--- src/rtl/imem_boot_loader_pkg.sv ---
// Shared types and constants for the instruction-memory boot loader.
package imem_boot_loader_pkg;

    localparam int unsigned CNT_WIDTH      = 16;
    localparam int unsigned BYTES_PER_WORD = 4;

    typedef enum logic [2:0] {
        IDLE,
        HDR_HI,
        HDR_LO,
        DATA,
        CSUM,
        DONE,
        ERROR
    } state_e;

    function automatic logic is_load_state(input state_e s);
        return s inside {HDR_HI, HDR_LO, DATA, CSUM};
    endfunction

endpackage

--- src/rtl/imem_boot_loader.sv ---
// Boot loader: parses a counted, XOR-checksummed byte frame into big-endian words,
// writes them to instruction memory from address 0 and releases the CPU on success.
module imem_boot_loader
    import imem_boot_loader_pkg::*;
#(
    parameter int unsigned ADDR_WIDTH = 8,
    parameter int unsigned MAX_WORDS  = 2 ** ADDR_WIDTH
) (
    input  logic        clk,
    input  logic        rst,
    input  logic        start,
    input  logic [7:0]  in_data,
    input  logic        in_valid,
    output logic        in_ready,
    output logic        imem_wr_en,
    output logic [31:0] imem_wr_addr,
    output logic [31:0] imem_wr_data,
    output logic        cpu_rst_hold,
    output logic        done,
    output logic        error
);

    localparam int unsigned IDX_W = ADDR_WIDTH + 1;

    state_e                 state_q, state_d;
    logic                   in_ready_q;
    logic [CNT_WIDTH-1:0]   count_q;
    logic [31:0]            word_q;
    logic [1:0]             bidx_q;
    logic [7:0]             csum_q;
    logic [IDX_W-1:0]       widx_q;
    logic                   wr_en_q;
    logic [31:0]            wr_data_q;

    logic                   accept;
    logic                   restart;
    logic                   last_byte;
    logic                   last_word;
    logic [CNT_WIDTH-1:0]   hdr_n;

    assign accept    = in_valid && in_ready_q;
    assign restart   = start && (state_q inside {IDLE, DONE, ERROR});
    assign last_byte = (bidx_q == 2'(BYTES_PER_WORD - 1));
    assign last_word = ((32'(widx_q) + 32'd1) == 32'(count_q));
    assign hdr_n     = {count_q[15:8], in_data};

    always_ff @(posedge clk or posedge rst) begin
        if (rst) begin
            state_q    <= IDLE;
            in_ready_q <= 1'b0;
        end else begin
            state_q    <= state_d;
            in_ready_q <= is_load_state(state_d);
        end
    end

    always_comb begin
        state_d = state_q;
        unique case (state_q)
            IDLE, DONE, ERROR: if (start) state_d = HDR_HI;
            HDR_HI:            if (accept) state_d = HDR_LO;
            HDR_LO: begin
                if (accept) begin
                    if (32'(hdr_n) > 32'(MAX_WORDS)) state_d = ERROR;
                    else if (hdr_n == '0)            state_d = CSUM;
                    else                             state_d = DATA;
                end
            end
            DATA:              if (accept && last_byte && last_word) state_d = CSUM;
            CSUM:              if (accept) state_d = (in_data == csum_q) ? DONE : ERROR;
            default:           state_d = IDLE;
        endcase
    end

    // Word index advances at the end of the write cycle, so the write sees the
    // current word's address and DONE is left holding 4*N.
    always_ff @(posedge clk or posedge rst) begin
        if (rst) begin
            count_q   <= '0;
            word_q    <= '0;
            bidx_q    <= '0;
            csum_q    <= '0;
            widx_q    <= '0;
            wr_en_q   <= 1'b0;
            wr_data_q <= '0;
        end else begin
            wr_en_q <= 1'b0;
            if (wr_en_q) widx_q <= widx_q + 1'b1;
            if (restart) begin
                word_q <= '0;
                bidx_q <= '0;
                csum_q <= '0;
                widx_q <= '0;
            end
            if (accept && state_q == HDR_HI) count_q[15:8] <= in_data;
            if (accept && state_q == HDR_LO) count_q[7:0]  <= in_data;
            if (accept && state_q == DATA) begin
                word_q <= {word_q[23:0], in_data};
                csum_q <= csum_q ^ in_data;
                bidx_q <= bidx_q + 2'd1;
                if (last_byte) begin
                    wr_en_q   <= 1'b1;
                    wr_data_q <= {word_q[23:0], in_data};
                end
            end
        end
    end

    always_comb begin
        in_ready     = in_ready_q;
        imem_wr_en   = wr_en_q;
        imem_wr_data = wr_data_q;
        imem_wr_addr = {{(32 - IDX_W - 2){1'b0}}, widx_q, 2'b00};
        done         = (state_q == DONE);
        error        = (state_q == ERROR);
        cpu_rst_hold = (state_q != DONE);
    end

endmodule
--- config.mk ---
export PLATFORM = asap7
export DESIGN_NAME = imem_boot_loader
export DESIGN_NICKNAME = d
export VERILOG_FILES = /design/src/rtl/imem_boot_loader_pkg.sv /design/src/rtl/imem_boot_loader.sv
export SDC_FILE = /design/constraint.sdc
export NUM_CORES = 1
export LEC_CHECK = 0
export ABC_AREA = 1
export BUFFER_PORTS_ARGS = -buffer_cell BUFx2_ASAP7_75t_R
export CORE_MARGIN = 1.2
export CORE_UTILIZATION = 58
export CORNER = TC
export CTS_CLUSTER_SIZE = 14
export DETAILED_ROUTE_END_ITERATION = 10
export PLACE_DENSITY = 0.92
export SYNTH_ARGS = -nofsm -noshare
export SYNTH_HDL_FRONTEND = slang
export SYNTH_SLANG_ARGS = --single-unit
--- constraint.sdc ---
# times in ps, capacitances in fF
create_clock -name clk -period 360 [get_ports clk]
set_input_delay 54 -clock clk [delete_from_list [all_inputs] [get_ports clk]]
set_output_delay 54 -clock clk [all_outputs]
set_load 1 [all_outputs]
==> results_dict.tcl, run 1 <==
set metrics [dict create \
    grtUsageTotal 0.0890 \
    areaGrowthSynthToFinish_pct 15.8 \
    dp_hpwl_um 955 \
    timing.fmax_mhz 2920 \
    hold_violations 0 \
    yosys.cell_types.count 27 \
    status "complete, no violations" \
    grt_pass1_vias 4256 \
    initial_core_util 0.595 \
    cts_resized 0 \
    gp_congestion 0.558 \
    crit_end "word_q[12]$_DFFE_PP0P_" \
    reg2reg_from "state_q[0]$_DFF_PP0_" \
    globalRouteOverflowTotal 0 \
    n_fill_cell 545 \
    routed_wl_um 1290 \
    postRouteAntennaNets 0 \
    r2r_cells 7 \
    postCtsHoldBufs 0 \
    relSlewSlack 0.523 \
    die_y_um 13.4 \
    cp.arrival_ps 390 \
    total_power_uw 859 \
    row_count 40 \
    maxCapViolCount 0 \
    wl_per_cell_um 1.78 \
    insertion_delay_ps 66 \
    nNetsFinal 655 \
    core_area_um2 118 \
    cts_setup_buffers 0 \
    skew_ps 4.61 \
    syn_area_per_cell_um2 0.143 \
    dr_wl_m3_um 660 \
    p_leak_uw 0.0512 \
    worstSetupEndpointType "flop" \
    timing.rr.end "word_q[12]$_DFFE_PP0P_" \
    diodes 0 \
    worst_pin_slew_ps 153 \
    clock_sinks 96 \
    critPathMaxFanout 34 \
    hold_path_class "input pin to asynchronous set/reset pin" \
    vias 4670 \
    reg2reg_slack_ps 17 \
    cts_tree "built" \
    netlist_instances 494 \
    m4WireLength_um 159 \
    rsz0062_at_grt "false" \
    first_pass_iters 4 \
    cts_made_buffers 9 \
    drv_slew 0 \
    ys_seq_elements 96 \
    htreeDepth 3 \
    dieWidth_um 13.4 \
    fp.dieArea_um2 180 \
    via_per_inst 6.41 \
    drive_gt1_frac 0.182 \
    clockBufferDepth 2 \
    powerDensity_mw_per_mm2 10500 \
    ys_warn_count 1 \
    crit_path_start_kind "flop" \
    grt_pass1_wl_um 2090 \
    crit_type "flop to flop" \
    syn_area_um2 70.5 \
    io_pins 81 \
    critPathLaunch "state_q[0]$_DFF_PP0_" \
    period_minus_slack_ps 343 \
    clk_pin_slew_ps 30 \
    synth_seq_area_share 0.516 \
    holdWs_ps 13.6 \
    fin_crit_sh 0.953 \
    peakVddDrop_uv 6090 \
    dr.first_iter.drc_count 176 \
    grt_max_degree 54 \
    crit_required_ps 407 \
    drt-m2-wl_um 428 \
    cts_root_buffer "BUFx4" \
    setup_viol 0 \
    numPortBuffers 57 \
    drc_errors 0 \
    finalSetupTns_ps 0 \
]
[report_power, final]
| group | leakage [µW] | switching, µW | internal, µW |
|---|---|---|---|
| Clock | 0.00196 | 110 | 65.2 |
| Sequential | 0.0166 | 49.4 | 352 |
| Combinational | 0.0327 | 134 | 148 |
[worst min-delay path by stage]
stage | slack, ps | cells past startpoint | start | endpoint
after floorplan | 62 | 1 | in_data[6] | count_q[14]$_DFFE_PP0P_
after global placement | 68 | 2 | word_q[21]$_DFFE_PP0P_ | word_q[21]$_DFFE_PP0P_
after detailed placement | 68 | 2 | word_q[20]$_DFFE_PP0P_ | word_q[20]$_DFFE_PP0P_
after CTS | 18 | 2 | in_data[5] | count_q[5]$_DFFE_PP0P_
after global routing | 16 | 2 | in_data[5] | count_q[5]$_DFFE_PP0P_
final | 14 | 2 | rst | imem_wr_data[6]$_DFFE_PP0P_
[through the flow]
stage	cell area, µm²	cells	worst slack [ps]	util
finish	81.6	728	17.0	0.689
global route	81.6	728	10.2	0.689
CTS	81.6	728	27.4	0.689
detailed placement	79.7	712	29.3	0.673
global placement	79.7	712	39.9	0.673
floorplan	75.6	611	42.9	-
[per-layer routing]
metal  vias to the layer above  share of wire  track usage
M1                        1730              -            -
M4                          54           0.12       0.0185
M2                        2522           0.33        0.207
M3                         364           0.51        0.182
M5                           0          0.036       0.0299
M7                           -              0            0
M6                           0              0            0
[worst max-delay path, cell delays in order, from the launching register on]
cell,delay [ps]
DFFASRHQNx1,74
INVx1,21
NAND2x1,25
NOR2x1,23
OR3x1,39
NAND2x1,32
AND2x2,65
AO32x1,38
[layout by cell type, fill, tap and decap left out, types with 5 or more instances in the layout]
master       synthesis  layout
NOR2x1              67      67
INVx1               93      92
AND2x2               8       8
AND3x1              12      12
BUFx4                0       9
AO21x1              55      55
BUFx2               41      58
AO32x1              36      36
XNOR2x2             10      10
TIEHIx1              1      96
DFFASRHQNx1         96      96
XOR2x2               8       8
AO22x1               5       5
OAI21x1              8       8
NAND3x1              6       6
BUFx3                3       6
NAND2x1             22      22
TIELOx1              1      23
[state kept, by name, summed over array words and instances, names as in the netlist]
| register | cells |
|---|---|
| imem_wr_data | 32 |
| word_q | 24 |
| count_q | 16 |
| widx_q | 9 |
| csum_q | 8 |
| state_q | 3 |
| bidx_q | 2 |
| imem_wr_en | 1 |
| in_ready | 1 |
[cell type report]
type,count,area [µm²],share of cell area
inverters,97,4.33,0.0531
flip-flops and latches,96,36.4,0.446
tie cells,119,5.21,0.0638
clock buffers,11,1.17,0.0143
repair buffers,65,5.03,0.0617
multi-input cells,255,26.4,0.324
clock inverters,5,0.685,0.00840
well taps,80,2.33,0.0286
[cell usage after synthesis, drive strengths merged]
cell type,instances,share of area
AOI21,4,0.0066
OR4,2,0.0029
XNOR2,10,0.023
AO22,5,0.0093
DFFASRHQN,96,0.52
AND3,12,0.015
NAND2,22,0.027
OA21,3,0.0043
NOR2,68,0.085
BUF,44,0.046
OAI21,8,0.013
AO21,56,0.070
OR3,1,0.0012
XOR2,11,0.026
AO32,36,0.060
TIEHI,1,0.00062
TIELO,1,0.00062
NAND3,7,0.018
INV,97,0.061
AND2,8,0.0099
NOR3,2,0.0046
[cells by family after synthesis]
group	share of synthesized area
other	0.00124
buffers and inverters	0.107
flip-flops	0.516
AO/OA/AOI/OAI	0.163
AND/OR/NAND/NOR	0.164
XOR/XNOR	0.0484
Note: power is estimated with default switching activity, not from simulation.
==> inputs of run 2 (changes only) <==
--- a/config.mk
+++ b/config.mk
@@ -7,12 +7,14 @@
 export LEC_CHECK = 0
 export ABC_AREA = 1
 export BUFFER_PORTS_ARGS = -buffer_cell BUFx2_ASAP7_75t_R
+export CELL_PAD_IN_SITES_DETAIL_PLACEMENT = 1
+export CELL_PAD_IN_SITES_GLOBAL_PLACEMENT = 1
 export CORE_MARGIN = 1.2
-export CORE_UTILIZATION = 58
+export CORE_UTILIZATION = 46
 export CORNER = TC
 export CTS_CLUSTER_SIZE = 14
 export DETAILED_ROUTE_END_ITERATION = 10
-export PLACE_DENSITY = 0.92
+export PLACE_DENSITY = 0.91
 export SYNTH_ARGS = -nofsm -noshare
 export SYNTH_HDL_FRONTEND = slang
 export SYNTH_SLANG_ARGS = --single-unit
==> run 2 against run 1 <==
Critical path depth did not move. Sequential power barely moved. Combinational power barely moved. Power rose by 1.8%. Fmax fell by 0.61%. Sequential share of layout area fell by 0.47 points. Core utilization fell by 14 points. Final cell count rose by 1.6%. Design area rose by 1.1%.
==> results_dict.tcl, run 2 (synthesis gave the netlist of run 1 again) <==
set metrics [dict create \
    status "complete, no violations" \
    nNetsFinal 657 \
    timing.fmax_mhz 2900 \
    combinationalPowerShare 0.325 \
    via_per_inst 6.48 \
    setup_viol 0 \
    io_pins 81 \
    switching_share 0.341 \
    gp_congestion 0.535 \
    maxCapViolCount 0 \
    wl_per_cell_um 1.97 \
    clockBufferDepth 2 \
    pwr-share-clk 0.216 \
    final_area_um2 82.4 \
    internal_power_uw 576 \
    r2r_cells 7 \
    crit_path_start_kind "flop" \
    areaGrowthSynthToFinish_pct 17.0 \
    row_count 45 \
    grtUsageTotal 0.0839 \
    timing.rr.end "word_q[22]$_DFFE_PP0P_" \
    cts_root_buffer "BUFx4" \
    grt_max_degree 57 \
    die_y_um 14.8 \
    cts_made_buffers 9 \
    htreeDepth 3 \
    skew_ps 5.78 \
    worstSetupEndpointType "flop" \
    period_minus_slack_ps 345 \
    dr.first_iter.drc_count 189 \
    worst_pin_slew_ps 146 \
    core_area_um2 150 \
    cts_resized 0 \
    numPortBuffers 57 \
    fin_crit_sh 0.959 \
    reg2reg_from "state_q[0]$_DFF_PP0_" \
    switching_power_uw 298 \
    layout_common_cells "DFFASRHQNx1, TIEHIx1, INVx1, NOR2x1, BUFx2" \
    insertion_delay_ps 68 \
    first_pass_iters 4 \
    fin_util 0.551 \
    clock_sinks 96 \
    fp.dieArea_um2 218 \
    cts_tree "built" \
    globalRouteOverflowTotal 0 \
    total_power_uw 874 \
    powerDensity_mw_per_mm2 10600 \
    routed_wl_um 1460 \
    hold_path_class "input pin to asynchronous set/reset pin" \
    critPathMaxFanout 34 \
    grt_pass1_vias 4664 \
    clk_pin_slew_ps 31 \
    drc_errors 0 \
    grt_pass1_wl_um 2330 \
    reg2reg_slack_ps 15 \
    largest_register_ffs 32 \
    seqPwrFrac 0.460 \
    peakVddDrop_uv 2480 \
    vias 4798 \
    postRouteAntennaNets 0 \
    rsz0062_at_grt "false" \
    dp_hpwl_um 1080 \
    cts_setup_buffers 0 \
    postCtsHoldBufs 0 \
    diodes 0 \
    finalSetupTns_ps 0 \
    place_area_um2 80.2 \
    drive_gt1_frac 0.185 \
    cp.arrival_ps 395 \
    relSlewSlack 0.544 \
    crit_type "flop to flop" \
    initial_core_util 0.471 \
    hold_violations 0 \
    crit_required_ps 409 \
    p_leak_uw 0.0519 \
    drv_slew 0 \
    fin_ws_ps 14.9 \
    dieWidth_um 14.8 \
    dpl_worst_slack_ps 28.7 \
]
[run 2: power groups by stage]
stage	Sequential (µW)	Combinational (µW)	Clock (µW)
after CTS	402	286	190
final	402	284	189
after detailed placement	411	285	0
after floorplan	407	204	0
after global routing	406	302	200
after global placement	409	279	0
[run 2: worst max path at each step]
stage | cells past startpoint | to | from | slack, ps
final | 7 | word_q[22]$_DFFE_PP0P_ | state_q[0]$_DFF_PP0_ | 15
after floorplan | 11 | in_ready$_DFF_PP0_ | widx_q[0]$_DFFE_PP0P_ | 43
after detailed placement | 7 | csum_q[6]$_DFFE_PP0P_ | state_q[0]$_DFF_PP0_ | 29
after global routing | 7 | csum_q[6]$_DFFE_PP0P_ | state_q[0]$_DFF_PP0_ | 7
after CTS | 7 | csum_q[6]$_DFFE_PP0P_ | state_q[0]$_DFF_PP0_ | 24
after global placement | 7 | csum_q[6]$_DFFE_PP0P_ | state_q[0]$_DFF_PP0_ | 40
[run 2: final cells by class]
cell class | count | area (µm²)
inverter | 97 | 4.33
tap | 90 | 2.62
multi-input combinational | 255 | 26.4
sequential | 96 | 36.4
clock inverter | 4 | 0.816
timing repair buffer | 67 | 5.26
tie | 119 | 5.21
fill | 1066 | 67.2
clock buffer | 12 | 1.37
[run 2: worst max-delay path, stage by stage (launching register included)]
cell and delay [ps]:
DFFASRHQNx1 75, INVx1 21, NAND2x1 24, NOR2x1 22, OR3x1 38, NAND2x1 33, AND2x2 67, AO32x1 39
[run 2: routing by layer]
metal / routed length (µm) / global-route usage
M6: 0 / 0
M7: 0 / 0
M2: 507 / 0.180
M3: 739 / 0.176
M5: 67 / 0.0309
M4: 140 / 0.0221
[run 2: per-stage QoR]
| step | hold WS, ps | instances |
|---|---|---|
| global route | 0.0768 | 740 |
| finish | 2.13 | 740 |
| detailed placement | 68.3 | 724 |
| CTS | 9.37 | 740 |
| global placement | 67.7 | 724 |
| floorplan | 61.9 | 611 |
